`src/rtl/seg_pkg.sv`:
```
// Shared definitions for the multiplexed 7-segment display driver:
// segment codes, converter state type and BCD sizing helper.
package seg_pkg;

  // Active-low segment patterns {dp,g,f,e,d,c,b,a} for digits 0..9.
  localparam logic [7:0] SEG_DIGIT [0:9] = '{
    8'hC0, 8'hF9, 8'hA4, 8'hB0, 8'h99,
    8'h92, 8'h82, 8'hF8, 8'h80, 8'h90
  };
  localparam logic [7:0] SEG_BLANK = 8'hFF;
  localparam logic [7:0] SEG_MINUS = 8'hBF;

  // Converter sequence: snapshot, DATA_W shift steps, publish.
  typedef enum logic [1:0] {
    CONV_LOAD  = 2'd0,
    CONV_SHIFT = 2'd1,
    CONV_LATCH = 2'd2
  } conv_state_t;

  // Number of BCD nibbles needed to hold any DATA_W-bit unsigned value.
  function automatic int bcd_digits(input int data_w);
    return (data_w * 3) / 10 + 1;
  endfunction

  // Segment pattern for one BCD nibble; non-decimal nibbles render blank.
  function automatic logic [7:0] seg_code(input logic [3:0] nib);
    if (nib <= 4'd9) return SEG_DIGIT[nib];
    return SEG_BLANK;
  endfunction

endpackage

```
`src/rtl/bin2bcd_seq.sv`:
```
// Sequential double-dabble binary to BCD converter.
// start/done: start is sampled in LOAD; while high the converter snapshots
// bin and begins a conversion. done is high for exactly the one LATCH cycle,
// during which bcd holds the complete result; bcd is never valid otherwise.
module bin2bcd_seq
  import seg_pkg::*;
#(
  parameter int DATA_W = 20,
  parameter int BCD_D  = bcd_digits(20)
) (
  input  logic                 clk,
  input  logic                 rst_n,
  input  logic                 start,
  input  logic [DATA_W-1:0]    bin,
  output logic [4*BCD_D-1:0]   bcd,
  output logic                 done,
  output conv_state_t          state
);

  localparam int CNT_W = $clog2(DATA_W);
  localparam logic [CNT_W-1:0] LAST_STEP = CNT_W'(DATA_W - 1);

  logic [DATA_W-1:0]  bin_q;
  logic [CNT_W-1:0]   step;
  logic [4*BCD_D-1:0] bcd_adj;

  // Add-3 correction for every nibble that would overflow on the next shift.
  always_comb begin
    bcd_adj = bcd;
    for (int i = 0; i < BCD_D; i++) begin
      if (bcd[4*i +: 4] >= 4'd5) bcd_adj[4*i +: 4] = bcd[4*i +: 4] + 4'd3;
    end
  end

  // Conversion FSM with snapshot, shift engine and step counter.
  always_ff @(posedge clk) begin
    if (!rst_n) begin
      state <= CONV_LOAD;
      bin_q <= '0;
      bcd   <= '0;
      step  <= '0;
    end else begin
      case (state)
        CONV_LOAD: begin
          if (start) begin
            bin_q <= bin;
            bcd   <= '0;
            step  <= '0;
            state <= CONV_SHIFT;
          end
        end
        CONV_SHIFT: begin
          bcd   <= {bcd_adj[4*BCD_D-2:0], bin_q[DATA_W-1]};
          bin_q <= bin_q << 1;
          step  <= step + 1'b1;
          if (step == LAST_STEP) state <= CONV_LATCH;
        end
        default: state <= CONV_LOAD;
      endcase
    end
  end

  assign done = (state == CONV_LATCH);

endmodule

```
`src/rtl/seg_dynamic_param.sv`:
```
// Parametrised N-digit multiplexed 7-segment driver: converts binary data to
// BCD, builds per-digit codes (blanking, sign, decimal point, overflow) and
// scans them onto one-hot digit selects with optional per-digit blink.
module seg_dynamic_param
  import seg_pkg::*;
#(
  parameter int          DIGITS    = 6,
  parameter int          DATA_W    = 20,
  parameter logic [15:0] CNT_MAX   = 16'd49_999,
  parameter logic [24:0] BLINK_MAX = 25'd24_999_999
) (
  input  logic              sys_clk,
  input  logic              sys_rst_n,
  input  logic [DATA_W-1:0] data,
  input  logic [DIGITS-1:0] point,
  input  logic              sign,
  input  logic [DIGITS-1:0] blink,
  input  logic              seg_en,
  output logic [DIGITS-1:0] sel,
  output logic [7:0]        seg
);

  localparam int BCD_D = bcd_digits(DATA_W);
  localparam int NIB_N = (BCD_D > DIGITS) ? BCD_D : DIGITS;
  localparam int IDX_W = $clog2(DIGITS);
  localparam logic [IDX_W-1:0] IDX_LAST = IDX_W'(DIGITS - 1);

  logic [4*BCD_D-1:0] bcd;
  logic [4*NIB_N-1:0] bcd_ext;
  logic               conv_done;
  conv_state_t        conv_state;

  logic [DIGITS-1:0]  point_q;
  logic               sign_q;
  logic [7:0]         code_next [DIGITS];
  logic [7:0]         code_q    [DIGITS];

  logic [15:0]        cnt;
  logic [IDX_W-1:0]   idx;
  logic [24:0]        blink_cnt;
  logic               blink_phase;

  int msd;
  int pt_top;
  int top;
  logic ovf;

  bin2bcd_seq #(.DATA_W(DATA_W), .BCD_D(BCD_D)) u_bin2bcd (
    .clk   (sys_clk),
    .rst_n (sys_rst_n),
    .start (1'b1),
    .bin   (data),
    .bcd   (bcd),
    .done  (conv_done),
    .state (conv_state)
  );

  assign bcd_ext = (4*NIB_N)'(bcd);

  // Snapshot sign and decimal points alongside the converter's data snapshot.
  always_ff @(posedge sys_clk) begin
    if (!sys_rst_n) begin
      point_q <= '0;
      sign_q  <= 1'b0;
    end else if (conv_state == CONV_LOAD) begin
      point_q <= point;
      sign_q  <= sign;
    end
  end

  // Display code generation from the finished BCD value.
  always_comb begin
    msd    = 0;
    pt_top = 0;
    ovf    = 1'b0;
    for (int i = 0; i < NIB_N; i++) begin
      if (bcd_ext[4*i +: 4] != 4'd0) begin
        msd = i;
        if (i >= DIGITS) ovf = 1'b1;
      end
    end
    for (int i = 0; i < DIGITS; i++) begin
      if (point_q[i]) pt_top = i;
    end
    top = (msd > pt_top) ? msd : pt_top;
    if (sign_q && (top == DIGITS - 1)) ovf = 1'b1;
    for (int i = 0; i < DIGITS; i++) begin
      if (ovf) begin
        code_next[i] = SEG_MINUS;
      end else if (i <= top) begin
        code_next[i] = seg_code(bcd_ext[4*i +: 4]) & (point_q[i] ? 8'h7F : 8'hFF);
      end else if (sign_q && (i == top + 1)) begin
        code_next[i] = SEG_MINUS;
      end else begin
        code_next[i] = SEG_BLANK;
      end
    end
  end

  // Display registers update atomically once per finished conversion.
  always_ff @(posedge sys_clk) begin
    if (!sys_rst_n) begin
      for (int i = 0; i < DIGITS; i++) code_q[i] <= SEG_BLANK;
    end else if (conv_done) begin
      for (int i = 0; i < DIGITS; i++) code_q[i] <= code_next[i];
    end
  end

  // Scan divider and digit index.
  always_ff @(posedge sys_clk) begin
    if (!sys_rst_n) begin
      cnt <= '0;
      idx <= '0;
    end else if (cnt == CNT_MAX) begin
      cnt <= '0;
      idx <= (idx == IDX_LAST) ? '0 : idx + 1'b1;
    end else begin
      cnt <= cnt + 1'b1;
    end
  end

  // Blink half-period counter and phase.
  always_ff @(posedge sys_clk) begin
    if (!sys_rst_n) begin
      blink_cnt   <= '0;
      blink_phase <= 1'b0;
    end else if (blink_cnt == BLINK_MAX) begin
      blink_cnt   <= '0;
      blink_phase <= ~blink_phase;
    end else begin
      blink_cnt <= blink_cnt + 1'b1;
    end
  end

  // Registered digit select and segment outputs.
  always_ff @(posedge sys_clk) begin
    if (!sys_rst_n || !seg_en) begin
      sel <= '0;
      seg <= SEG_BLANK;
    end else begin
      sel <= DIGITS'(1) << idx;
      seg <= (blink_phase && blink[idx]) ? SEG_BLANK : code_q[idx];
    end
  end

endmodule
```
`config.mk`:
```
export PLATFORM = ihp-sg13g2
export DESIGN_NAME = seg_dynamic_param
export DESIGN_NICKNAME = d
export VERILOG_FILES = /design/src/rtl/seg_pkg.sv /design/src/rtl/bin2bcd_seq.sv /design/src/rtl/seg_dynamic_param.sv
export SDC_FILE = /design/constraint.sdc
export NUM_CORES = 1
export LEC_CHECK = 0
export BUFFER_PORTS_ARGS = -buffer_cell sg13g2_buf_1
export CORE_UTILIZATION = 61
export CTS_CLUSTER_SIZE = 8
export DETAILED_ROUTE_END_ITERATION = 8
export PLACE_DENSITY_LB_ADDON = 0.3
export SLEW_MARGIN = 10
export SYNTH_ARGS = -nofsm -noshare
export SYNTH_HDL_FRONTEND = slang
export SYNTH_SLANG_ARGS = --single-unit
```
`constraint.sdc`:
```
create_clock -name sys_clk -period 1.9 [get_ports sys_clk]
set_input_delay 0.095 -clock sys_clk [delete_from_list [all_inputs] [get_ports sys_clk]]
set_output_delay 0.095 -clock sys_clk [all_outputs]
set_load 0.02 [all_outputs]
```
# == Word-level counts from Yosys, hierarchy flattened ==
# Memory sizes are Yosys's and may differ from the RTL's. A register that Yosys moved wholly into a read port is not among the register bits.
# Cells that the tools add are included.
# word_totals
ff_bits,113
ram_bits,48
mem_bits_ro,768
in_bits,36
out_inout_bits,14
wordCells,231
mem_count,7
# memory_table
memory,depth,word_bits,read_ports,rd_ports_with_merged_regs,wr,line,text
(name not given),16,8,1,0,0,seg_pkg.sv:27,if (nib <= 4'd9) return SEG_DIGIT[nib];
(name not given),16,8,1,0,0,seg_pkg.sv:27,
(name not given),16,8,1,0,0,seg_pkg.sv:27,
(name not given),16,8,1,0,0,seg_pkg.sv:27,
(name not given),16,8,1,0,0,seg_pkg.sv:27,
(name not given),16,8,1,0,0,seg_pkg.sv:27,
+1 memories,--,--,--,--,--,--,
# op_classes
add_sub_neg,12
order_cmp,27
n_eq_ne,13
shift,1
muxes,117
bitwise_logic,20
n_reduce_logical,23
# op_table
cell,n
$mux W8,60
$mux W32,10
$eq A3 B32 Y1 const A,2
$eq A4 B32 Y1 const A,2
$le A3 B32 Y1 const A,2
$le A4 B32 Y1 const A,2
$pmux W28 S2,1
$and A8 B8 Y8,6
$mux W7,6
$pmux W20 S2,1
$add A32 B2 Y32 const B,1
$eq A2 B32 Y1 const A,1
$eq A32 B4 Y1 const B,1
$gt A32 B32 Y1,1
$le A1 B32 Y1 const A,1
$le A2 B32 Y1 const A,1
$logic_not A32 Y1,1
$ge A5 B5 Y1 const B,6
$not A4 Y5,6
$ge A4 B3 Y1 const B,7
$mux W1,27
$add A25 B1 Y25 const B,1
$eq A25 B25 Y1 const B,1
$add A4 B2 Y4 const B,6
28 further kinds,60

# == Depth between registers and ports, before layout ==
# Gate-level depths: netlist (run 1).
# depth
word_depth,20
depth_mapped,11
ltp_nobuf,7

# == Cells and area by module ==
# Synthesis (run 1) repeated with hierarchy kept, for this count alone.
# unflattened
cells_unflattened,1023
area_unflattened_um2,16689.2
# modules_own_cells
module,n_inst,cells_per_inst,area_per_inst_um2
seg_dynamic_param,1,725,11633.6
bin2bcd_seq,1,298,5055.7

# == Worst setup path before layout (run 1) ==
# Ideal clock, no wire load.
# synth_path
kind,register -> register
from,register blink_cnt[0]
to,register blink_cnt[24]
setup_time_ns,0.120
arrival_time_ns,1.322
required_ns,1.780
setup_slack_ns,0.458
path_stages_with_launch,10
period_less_slack_ns,1.442
cell_sequence,dfrbpq_1 and4_1 buf_4 nand4_1 nor4_2 and2_1 buf_4 nand4_1 xor2_1 nor2_2
# synth_between
elab_chain_len,2
word_cells_on_any_way,3
cone_classes,add/sub: 1; eq/ne: 1; reduce/logical: 1
# synth_rtl
item,line,text
from (decl),seg_dynamic_param.sv:40,logic [24:0] blink_cnt;
from (signal assigned),seg_dynamic_param.sv:131,blink_cnt <= blink_cnt + 1'b1;
"parallel branches: the longest is 2 deep, another holds $add A25 B1 Y25",--,
# Several ways; the timed one is not identified.
# A chain may end at the register's enable or synchronous reset.

==> metrics.txt, run 1 <==
Ports 50; final setup fails 0; Core ar. 26900 sq um; worst min-delay path class in -> reg; failing checks fanout limit; final setup TNS 0 ns; Period minus WS final 1.63 ns; total wire length 29.5 mm; Crit path top cell by count a22oi_1; register area share after synthesis 49.3%; post-CTS setup buffers 0; crit start category flip-flop; clk buf depth 3; Worst-path clk slew 0.03 ns; most frequent cells in the layout dfrbpq_1 (169), tiehi (169), buf_1 (130); Initial Utilization 62.4%; fin crit share 86.0%; PortBufs 49; worst-margin pin slew 0.348 ns; WS Path Type reg -> reg; Root Driver buf_8; CTS tree done; die area 40400 sq um; Top delay family on crit path simple AND/OR/NAND/NOR gates; Metal4 Wirelength 1.38 mm; Unique masters post-synth 37; largest net degree at the start of global routing 17; Synth Instances 1050; Chip Width 201 microns; Mapped Area 16800 sq um; ratio of cells with drive above 1 in the final layout 5.09%; WP data arrival 1.88 ns; crit path buf inv count 1; syn avg cell area 16.0 sq um; Reg2Reg Depth 8; Die Y 201 microns; R2R Path Start u_bin2bcd.bcd[8]$_SDFFE_PN0P_; DRC 0; crit path cell chain nor4_2 > nand2_2 > a221oi_1 > or2_1 > buf_1 > nand4_1 > a22oi_1 > a22oi_1; pins over their fanout limit 1; Metal2 Routed Length 16.1 mm; num tapcells 0; Worst Path Required 2.14 ns; Num CTS Buffers 49; Worst Setup SP u_bin2bcd.bcd[8]$_SDFFE_PN0P_; critical path's slowest cell dfrbpq_1; post-CTS resize count 0; H-tree lvl count 5; Antenna Nets Post-Route 0; router iterations before antenna repair 5; Worst Skew 0.00560 ns; Final HPWL DP 21.9 mm; #FFs+latches synth 169; Leak 560 nW; first-pass GRT wire length 47.9 mm; Final nets 1365; Metal3 wire len 12.0 mm; maximum fanout along the worst path 8; starting DRC count in detailed routing 467; synth warn 3; total gr overflow 0; Rows 43; routed via count 7786; Avg WL per Cell 22.1 microns; max-cap violations 0; routed vias/inst 5.83; Power Density 432 nW/um^2; R2R setup slack 0.27 ns; Final Util 74.4%; CTS Sinks 169; outcome finished, violations left; RSZ-0062 raised after global routing no; Clock Latency Late Sink 0.37 ns; Hold EP u_bin2bcd.bin_q[15]$_SDFFE_PN0P_; Tot GR Track Use 9.95%; RePlAce Congestion 0.514; crit path capture type flip-flop; hold depth 4; cts hold-fix bufs 14; worst flop-to-flop path endpoint code_q[3][4]$_SDFFCE_PP1P_; Max Fclk 612 MHz; area grow syn2layout 19.2%; Hold Violations, Final 0; antenna violations before repair 0; vias in the first global route 7775; Hold Crit Start data[15]; Max stage delay on crit path 0.23 ns; worst vdd ir 0.00834 V; Slew HR 86.1%; max-slew violations 0; n_diodes 0; Synth Flop Type dfrbpq_1
==> cell usage after synthesis (19+ instances only) <==
library cell | count | area share (%)
nor2_1 | 115 | 5.0
a22oi_1 | 78 | 5.0
inv_1 | 73 | 2.4
buf_1 | 74 | 3.2
nor2b_1 | 25 | 1.3
xor2_1 | 30 | 2.6
a21oi_1 | 52 | 2.8
mux2_1 | 22 | 2.4
o21ai_1 | 80 | 4.3
nand3_1 | 24 | 1.3
xnor2_1 | 19 | 1.6
and2_1 | 20 | 1.1
nand2_1 | 91 | 3.9
dfrbpq_1 | 169 | 49
nor3_1 | 42 | 2.3
or2_1 | 21 | 1.1
==> cells by family (layout without fill, tap and decap cells) <==
group / after synthesis / in the layout / synth area share, %
compound gates: 231 / 231 / 13.9
xor+xnor: 49 / 49 / 4.23
buf+inv: 167 / 285 / 7.47
flops: 169 / 169 / 49.3
mux: 31 / 31 / 4.42
other cells: 1 / 169 / 0.0432
simple gates: 402 / 402 / 20.7
==> flip-flops by register name, summed over array words and instances (netlist names) <==
| signal | flops |
|---|---|
| u_bin2bcd.bin_q | 20 |
| blink_phase | 1 |
| code_q | 48 |
| point_q | 6 |
| sign_q | 1 |
| u_bin2bcd.state | 2 |
| u_bin2bcd.bcd | 28 |
| blink_cnt | 25 |
| idx | 3 |
| cnt | 16 |
| seg | 8 |
| u_bin2bcd.step | 5 |
| sel | 6 |
==> worst max-delay path by stage <==
stage | endpoint | slack, ns | cells past startpoint
4_1_cts | code_q[3][3]$_SDFFCE_PP1P_ | 0.28 | 8
6_report | code_q[3][4]$_SDFFCE_PP1P_ | 0.27 | 8
5_1_grt | blink_cnt[20]$_SDFF_PP0_ | 0.13 | 7
2_1_floorplan | blink_cnt[24]$_SDFF_PP0_ | 0.46 | 9
3_5_place_dp | code_q[3][4]$_SDFFCE_PP1P_ | 0.30 | 8
3_3_place_gp | code_q[3][4]$_SDFFCE_PP1P_ | 0.33 | 8
==> layer usage <==
| layer | part of all wire, % | GRT usage, % |
|---|---|---|
| Metal2 | 55 | 25.8 |
| Metal3 | 41 | 14.8 |
| Metal4 | 4.7 | 0.409 |
| Metal5 | 0.15 | 0 |
==> worst register-to-register path, stage by stage, from the launching register on <==
cell and delay (ns):
dfrbpq_1 0.23, nor4_2 0.23, nand2_2 0.11, a221oi_1 0.19, or2_1 0.20, buf_1 0.14
nand4_1 0.17, a22oi_1 0.15, a22oi_1 0.08
==> per-stage QoR <==
stage          power (mW)  setup slack (ns)  std cells  cell area, sq um  hold slack [ns]
2_1_floorplan        4.92             0.458       1218             18000            0.201
3_3_place_gp         4.98             0.325       1259             18200            0.265
3_5_place_dp         4.99             0.297       1259             18200            0.275
4_1_cts              8.66             0.283       1331             19900         0.000175
5_1_grt              8.87             0.127       1336             20000          0.00770
6_report             8.65             0.266       1336             20000           0.0184
==> power by group <==
part,switching [mW],internal [mW]
Sequential,0.0264,4.70
Clock,1.15,2.51
Combinational,0.158,0.103
Total,1.34,7.31
==> cell type report <==
class / instances / area (sq um)
Timing Repair Buffer: 154 / 1310
Multi-Input combinational cell: 713 / 7260
Clock inverter: 9 / 49.0
Sequential cell: 169 / 8280
Fill cell: 1152 / 6890
Inverter: 73 / 397
Tie cell: 169 / 1230
Clock buffer: 49 / 1500
No activity file was read; power rests on OpenSTA's default activity.
==> run 2: changes to the inputs <==
ABC_AREA = 1   (was default)
CELL_PAD_IN_SITES_DETAIL_PLACEMENT = 1   (was default)
CELL_PAD_IN_SITES_GLOBAL_PLACEMENT = 2   (was default)
CORE_UTILIZATION = 40   (was 61)
==> metrics.txt, run 2 <==
register area 8290 sq um (+0.15%); CTS tree done; Synth Flop Type dfrbpq_1; Flop pwr share 54.3% (-0.3 points); pre-CTS setup slack 0.0239 ns (-0.274 ns); critical path's slowest cell dfrbpq_2; H-tree lvl count 5 (unchanged); vias in the first global route 8617 (+11%); num tapcells 0 (unchanged); Rows 52 (+21%); Synth top area share 51.7% (+2.4 points); max-slew violations 0 (unchanged); final setup TNS 0 ns (unchanged); crit start category flip-flop; Ports 50 (unchanged); Cells after DPL 1348 (+7.1%); R2R Path Start u_bin2bcd.bcd[18]$_SDFFE_PN0P_; fin crit share 95.3% (+9.3 points); total power 8.75 mW (+1.2%); P_sw 1.41 mW (+5.2%); Tot GR Track Use 8.04% (-1.9 points); Clock Latency Late Sink 0.37 ns (about the same); starting DRC count in detailed routing 307 (-34%); Core ar. 39200 sq um (+46%); ratio of cells with drive above 1 in the final layout 9.63% (+4.5 points); Logic pwr share 3.3% (+0.3 points); cell accounting for the most synthesized area dfrbpq_1; Die Y 235 microns (+17%); Clock power frac 42.3% (about the same); Final HPWL DP 25.2 mm (+15%); Chip Width 235 microns (+17%); worst min-delay path class in -> reg; Regs by FF count code_q x48, u_bin2bcd.bcd x28, blink_cnt x25; antenna violations before repair 0 (unchanged); Num CTS Buffers 49 (unchanged); Largest register FFs 48 (unchanged); Top reg by flops code_q; routed via count 7932 (+1.9%); top post-synthesis cells by area dfrbpq_1 (52%), nand2_1 (7.3%), a21oi_1 (5.6%), o21ai_1 (5.4%), inv_1 (5.2%); top post-synthesis cells by count dfrbpq_1 (169), nand2_1 (161), inv_1 (152), a21oi_1 (99), o21ai_1 (96); PortBufs 49 (unchanged); switching portion of total power 16.1% (+0.61 points); Max Fclk 552 MHz (-9.8%); Hold Violations, Final 0 (unchanged); worst-margin pin slew 0.420 ns (+0.0720 ns); Hold EP sel[3]$_SDFF_PP0_; failing checks fanout limit; most common cell after layout, fill and taps aside tiehi; final setup fails 0 (unchanged); worst vdd ir 0.00844 V (+1.2%); R2R setup slack 0.09 ns (-0.18 ns); RSZ-0062 raised after global routing yes; die area 55300 sq um (+37%); DRC 0 (unchanged); Hold WS 0.0510 ns (+0.0326 ns); most frequent cell after synthesis dfrbpq_1; Final nets 1503 (+10%); area grow syn2layout 26.3%; Power Density 432 nW/um^2 (+0.15%); Period minus WS final 1.81 ns (+0.177 ns); Leak 1150 nW (+110%); register area share after synthesis 51.7% (+2.4 points); router iterations before antenna repair 4 (-1); internal power 7.34 mW (+0.44%); Worst Skew 0.00499 ns (-0.000611 ns); Worst-path clk slew 0.03 ns (about the same); Reg2Reg Depth 16 (+8); total gr overflow 0 (unchanged); Worst Slack Setup Final 0.0893 ns (-0.177 ns); #FFs+latches synth 169 (unchanged); Synth Instances 1103 (+5.0%); Worst Path Required 2.14 ns (about the same); most frequent cells in the layout tiehi (169), buf_1 (165), dfrbpq_1 (162); pins over their fanout limit 1 (unchanged); n_diodes 0 (unchanged); RePlAce Congestion 0.489 (-4.8%); Unique masters post-synth 29 (-22%); WP data arrival 2.05 ns (+0.17 ns); clk buf depth 3 (unchanged); Mapped Area 16000 sq um (-4.7%); syn avg cell area 14.5 sq um (-9.3%); routed vias/inst 5.38 (-7.7%); crit path cell chain nor2_2 > nand2_2 > nor3_2 > a21oi_2 > buf_1 > a22oi_1 > nand2_2 > nand2_2 > nand2_2 > nand3_1 > nor2_2 > nor3_2 > buf_2 > nand2_2 > nor2_2 > a22oi_1; Slew HR 83.3% (-2.9 points); CTS Sinks 169 (unchanged); crit path capture type flip-flop; Max stage delay on crit path 0.19 ns (-0.04 ns); largest net degree at the start of global routing 17 (unchanged); hold depth 4 (unchanged); worst flop-to-flop path endpoint code_q[2][2]$_SDFFCE_PP1P_; WS Path Type reg -> reg; fillers 2752 (+140%); max-cap violations 0 (unchanged); non-filler cells, final 1474 (+10%); Crit path top cell by count nand2_2; Multi-input gate area 6560 sq um (-9.6%); synth warn 3 (unchanged); Root Driver buf_8; outcome finished, violations left; Avg WL per Cell 22.6 microns (+2.3%); Hold Crit Start seg_en; Initial Utilization 40.8% (-22 points); first-pass GRT wire length 52.9 mm (+10%); maximum fanout along the worst path 5 (-3); Antenna Nets Post-Route 0 (unchanged); total wire length 33.3 mm (+13%)
-- run 2: changes by cell type in the layout (fill, tap and decap cells not counted), sizes merged, moves of 22 or more --
cell | previous run | this run
inv | 82 | 169
nor3 | 42 | 80
buf | 184 | 219
nand2 | 94 | 173
a21oi | 54 | 99
xor2 | 30 | 0
mux2 | 22 | 0
-- run 2: layer usage --
| metal | vias up | global-route usage (%) | wire length, microns |
|---|---|---|---|
| Metal1 | 4343 | - | - |
| Metal2 | 3518 | 19.9 | 18000 |
| Metal3 | 71 | 12.9 | 14600 |
| Metal4 | 0 | 0 | 756 |
| Metal5 | - | 0 | 0 |
-- run 2: worst max-delay path: cells and delay by family, from the launching register on --
kind            cells  cell delay, ns
simple gates       11            0.98
flops               1            0.19
compound gates      3            0.28
buf+inv             2            0.21
-- run 2: cell type report --
class	instances	share of cell area, %
sequential	169	41.0
inverter	160	4.43
clock buffer	49	7.43
timing repair buffer	198	8.43
clock inverter	9	0.242
multi-input combinational	720	32.4
tie	169	6.06
-- run 2: timing repair --
action	4_1_cts	5_1_grt
setup buffers	0	40
resized for setup	1	48
hold buffers	28	0
setup endpoints to repair	4	52
pin swaps	1	21
hold endpoints to repair	28	0
-- run 2: power groups by stage --
stage | Clock (mW) | Combinational (mW) | Sequential [mW]
after floorplan | 0 | 0.163 | 4.78
after global placement | 0 | 0.242 | 4.79
after detailed placement | 0 | 0.243 | 4.79
after CTS | 3.77 | 0.280 | 4.75
after global routing | 3.94 | 0.335 | 4.75
final | 3.71 | 0.291 | 4.75
-- run 2: worst max path at each step --
| stage | from | endpoint |
|---|---|---|
| floorplan | blink_cnt[0]$_SDFF_PP0_ | blink_cnt[19]$_SDFF_PP0_ |
| global placement | u_bin2bcd.bcd[27]$_SDFFE_PN0P_ | code_q[5][7]$_SDFFCE_PP1P_ |
| detailed placement | u_bin2bcd.bcd[17]$_SDFFE_PN0P_ | code_q[1][7]$_SDFFCE_PP1P_ |
| CTS | u_bin2bcd.bcd[17]$_SDFFE_PN0P_ | code_q[1][4]$_SDFFCE_PP1P_ |
| global route | u_bin2bcd.bcd[21]$_SDFFE_PN0P_ | code_q[3][0]$_SDFFCE_PP1P_ |
| finish | u_bin2bcd.bcd[18]$_SDFFE_PN0P_ | code_q[2][2]$_SDFFCE_PP1P_ |
-- run 2: per-stage QoR --
step | utilization [%] | cell area (sq um)
floorplan | - | 17200
global placement | 45.2 | 17700
detailed placement | 45.2 | 17700
CTS | 50.3 | 19700
global route | 51.6 | 20200
finish | 51.6 | 20200
-- run 2: cell families after synthesis --
group	after synthesis	synth area share, %
AO/OA/AOI/OAI	263	15.8
XOR/XNOR	3	0.272
buffers and inverters	213	8.36
flip-flops	169	51.7
other	1	0.0453
AND/OR/NAND/NOR	454	23.9
==> run 3: changes to the inputs <==
CORE_UTILIZATION = 36   (was 40)
CTS_CLUSTER_SIZE = default   (was 8)
SYNTH_HIERARCHICAL = 1   (was default)
clock period = 1.5 ns   (was 1.9 ns; I/O delays follow)
==> metrics.txt, run 3 <==
outcome finished, violations left; failing checks fanout limit, setup timing; crit path capture type flip-flop; crit path buf inv count 7 (+5); pre-CTS setup slack -0.352 ns (-0.376 ns); critical path depth in cells 22 (+6); R2R Path Start u_bin2bcd/bcd[18]$_SDFFE_PN0P_; Avg WL per Cell 21.3 microns (-5.8%); Chip Width 246 microns (+4.7%); Initial Utilization 36.6% (-4.2 points); vias in the first global route 8944 (+3.8%); Synth Flop Type dfrbpq_1; num tapcells 0 (unchanged); WP data arrival 1.97 ns (-0.08 ns); syn avg cell area 14.6 sq um (+0.56%); first-pass GRT wire length 54.6 mm (+3.3%); final setup fails 51 (+51); area grow syn2layout 33.1%; register area share after synthesis 51.6% (-0.055 points); fin crit share 115% (+20 points); Hold Violations, Final 0 (unchanged); Core ar. 43800 sq um (+12%); Max Fclk 578 MHz (+4.7%); n_diodes 0 (unchanged); ratio of cells with drive above 1 in the final layout 14.9% (+5.3 points); Num CTS Buffers 49 (unchanged); RSZ-0062 raised after global routing yes; Slew HR 83.5% (+0.25 points); Hold Crit Start sys_rst_n; starting DRC count in detailed routing 272 (-11%); Max stage delay on crit path 0.19 ns (about the same); most common cell after layout, fill and taps aside buf_1; Crit path top cell by count nand2_2; critical path's slowest cell dfrbpq_1; worst vdd ir 0.0118 V (+39%); total wire length 33.6 mm (+1.0%); maximum fanout along the worst path 4 (-1); Synth Instances 1098 (-0.45%); routed vias/inst 5.11 (-5.0%); hold depth 3 (-1); Top reg by flops code_q; Unique masters post-synth 33 (+14%); worst min-delay path class in -> reg; crit path cell chain inv_2 > nand2_2 > nor2_2 > nand2_2 > nor2_2 > nor3_1 > nor2b_1 > nand2_2 > nand2_2 > nand2_2 > nand2b_2 > nand2_2 > buf_1 > buf_2 > buf_8 > nor2_2 > nor2_2 > buf_2 > nand2_2 > buf_1 > inv_2 > a22oi_1; total power 11.2 mW (+28%); most frequent cells in the layout buf_1 (233), tiehi (170), dfrbpq_1 (161); Period minus WS final 1.73 ns (-0.0816 ns); Ports 50 (unchanged); Power Density 526 nW/um^2 (+22%); WS Path Type reg -> reg; Reg2Reg Depth 22 (+6); Clock Latency Late Sink 0.37 ns (about the same); Metal2 Routed Length 18.2 mm (+1.1%); top post-synthesis cells by area dfrbpq_1 (52%), nand2_1 (7.4%), nor2_1 (5.6%), inv_1 (5.5%), a21oi_1 (4.9%); largest net degree at the start of global routing 17 (unchanged); Final HPWL DP 25.7 mm (+1.9%); Rows 55 (+5.8%); worst-margin pin slew 0.414 ns (-0.00622 ns); Synth top area share 51.6% (-0.055 points); most frequent cell after synthesis dfrbpq_1; antenna violations before repair 0 (unchanged); crit start category flip-flop; Worst Slack Setup Final -0.229 ns (-0.318 ns); Metal4 Wirelength 494 microns (-35%); total gr overflow 0 (unchanged); routed via count 8085 (+1.9%); max-slew violations 0 (unchanged); RePlAce Congestion 0.495 (+1.2%); Tot GR Track Use 7.44% (-0.60 points); cell accounting for the most synthesized area dfrbpq_1; Metal3 wire len 15.0 mm (+2.8%); Mapped Area 16000 sq um (+0.10%); Final nets 1608 (+7.0%); max-cap violations 0 (unchanged); Die Y 246 microns (+4.7%); pins over their fanout limit 1 (unchanged); Worst Setup SP u_bin2bcd/bcd[18]$_SDFFE_PN0P_; clk buf depth 3 (unchanged); top post-synthesis cells by count dfrbpq_1 (169), nand2_1 (164), inv_1 (161), nor2_1 (124), a21oi_1 (86); Worst Path Required 1.74 ns (-0.40 ns); CTS Sinks 169 (unchanged); H-tree lvl count 5 (unchanged); Top delay family on crit path simple AND/OR/NAND/NOR gates; die area 60500 sq um (+9.5%); R2R setup slack -0.23 ns (-0.32 ns); Worst-path clk slew 0.03 ns (about the same); Antenna Nets Post-Route 0 (unchanged); synth warn 6 (+3); Largest register FFs 48 (unchanged); #FFs+latches synth 169 (unchanged); router iterations before antenna repair 4 (unchanged); DRC 0 (unchanged); Root Driver buf_8; Regs by FF count code_q x48, u_bin2bcd/bcd x28, blink_cnt x25; Worst Skew 0.0106 ns (+0.00556 ns); PortBufs 49 (unchanged); CTS tree done; Leak 1360 nW (+18%)
run 3: power by group:
group / switching (mW) / internal, mW
clock: 1.52 / 3.20
sequential: 0.0263 / 6.01
combinational: 0.299 / 0.188
run 3: kinds of logic after synthesis:
| kind of cell | synth area share, % |
|---|---|
| buffers and inverters | 7.71 |
| other | 0.0905 |
| and+or+nand+nor | 26.6 |
| muxes | 0.113 |
| xor gates and xnor gates | 0.724 |
| DFF | 51.6 |
| AOI/OAI and AO/OA | 13.2 |
run 3: area by class of cell:
class | count | area [sq um]
fill | 3121 | 22500
sequential | 169 | 8290
multi-input combinational | 721 | 6780
timing repair buffer | 291 | 2490
clock buffer | 51 | 1520
tie | 170 | 1230
inverter | 170 | 982
clock inverter | 9 | 49.0
run 3: per-stage QoR:
step / util, % / hold WS (ns) / instance area [sq um] / instances / TNS (ns)
4_1_cts: 48.2 / 0.00218 / 21100 / 1576 / -6.00
5_1_grt: 48.7 / 0.0267 / 21300 / 1581 / -15.29
2_1_floorplan: - / 0.161 / 17300 / 1266 / -1.69
6_report: 48.7 / 0.00250 / 21300 / 1581 / -7.70
3_5_place_dp: 42.7 / 0.265 / 18700 / 1457 / -7.63
3_3_place_gp: 42.7 / 0.258 / 18700 / 1456 / -4.22
run 3: layer usage:
metal | part of all wire (%) | track usage (%)
Metal2 | 54 | 18.2
Metal3 | 44 | 12.2
Metal4 | 1.5 | 0
Metal5 | 0 | 0
run 3: timing repair:
action / in CTS / in global routing
setup buffers: 33 / 25
pin swaps: 22 / 32
gates resized for setup: 43 / 51
endpoints found under the hold margin: 33 / 0
setup endpoints to repair: 54 / 68
hold buffers: 28 / 0
run 3: final timing paths:
kind | endpoint
hold / removal | sign_q$_SDFFE_PN0P_
hold reg to reg | u_bin2bcd/step[4]$_SDFFE_PN0P_
setup / recovery | code_q[2][4]$_SDFFCE_PP1P_
setup reg to reg | code_q[2][4]$_SDFFCE_PP1P_
run 3: worst min-delay path: cells and delay by family:
| kind | cells | cell delay, ns |
|---|---|---|
| buf+inv | 1 | 0.15 |
| compound gates | 2 | 0.10 |
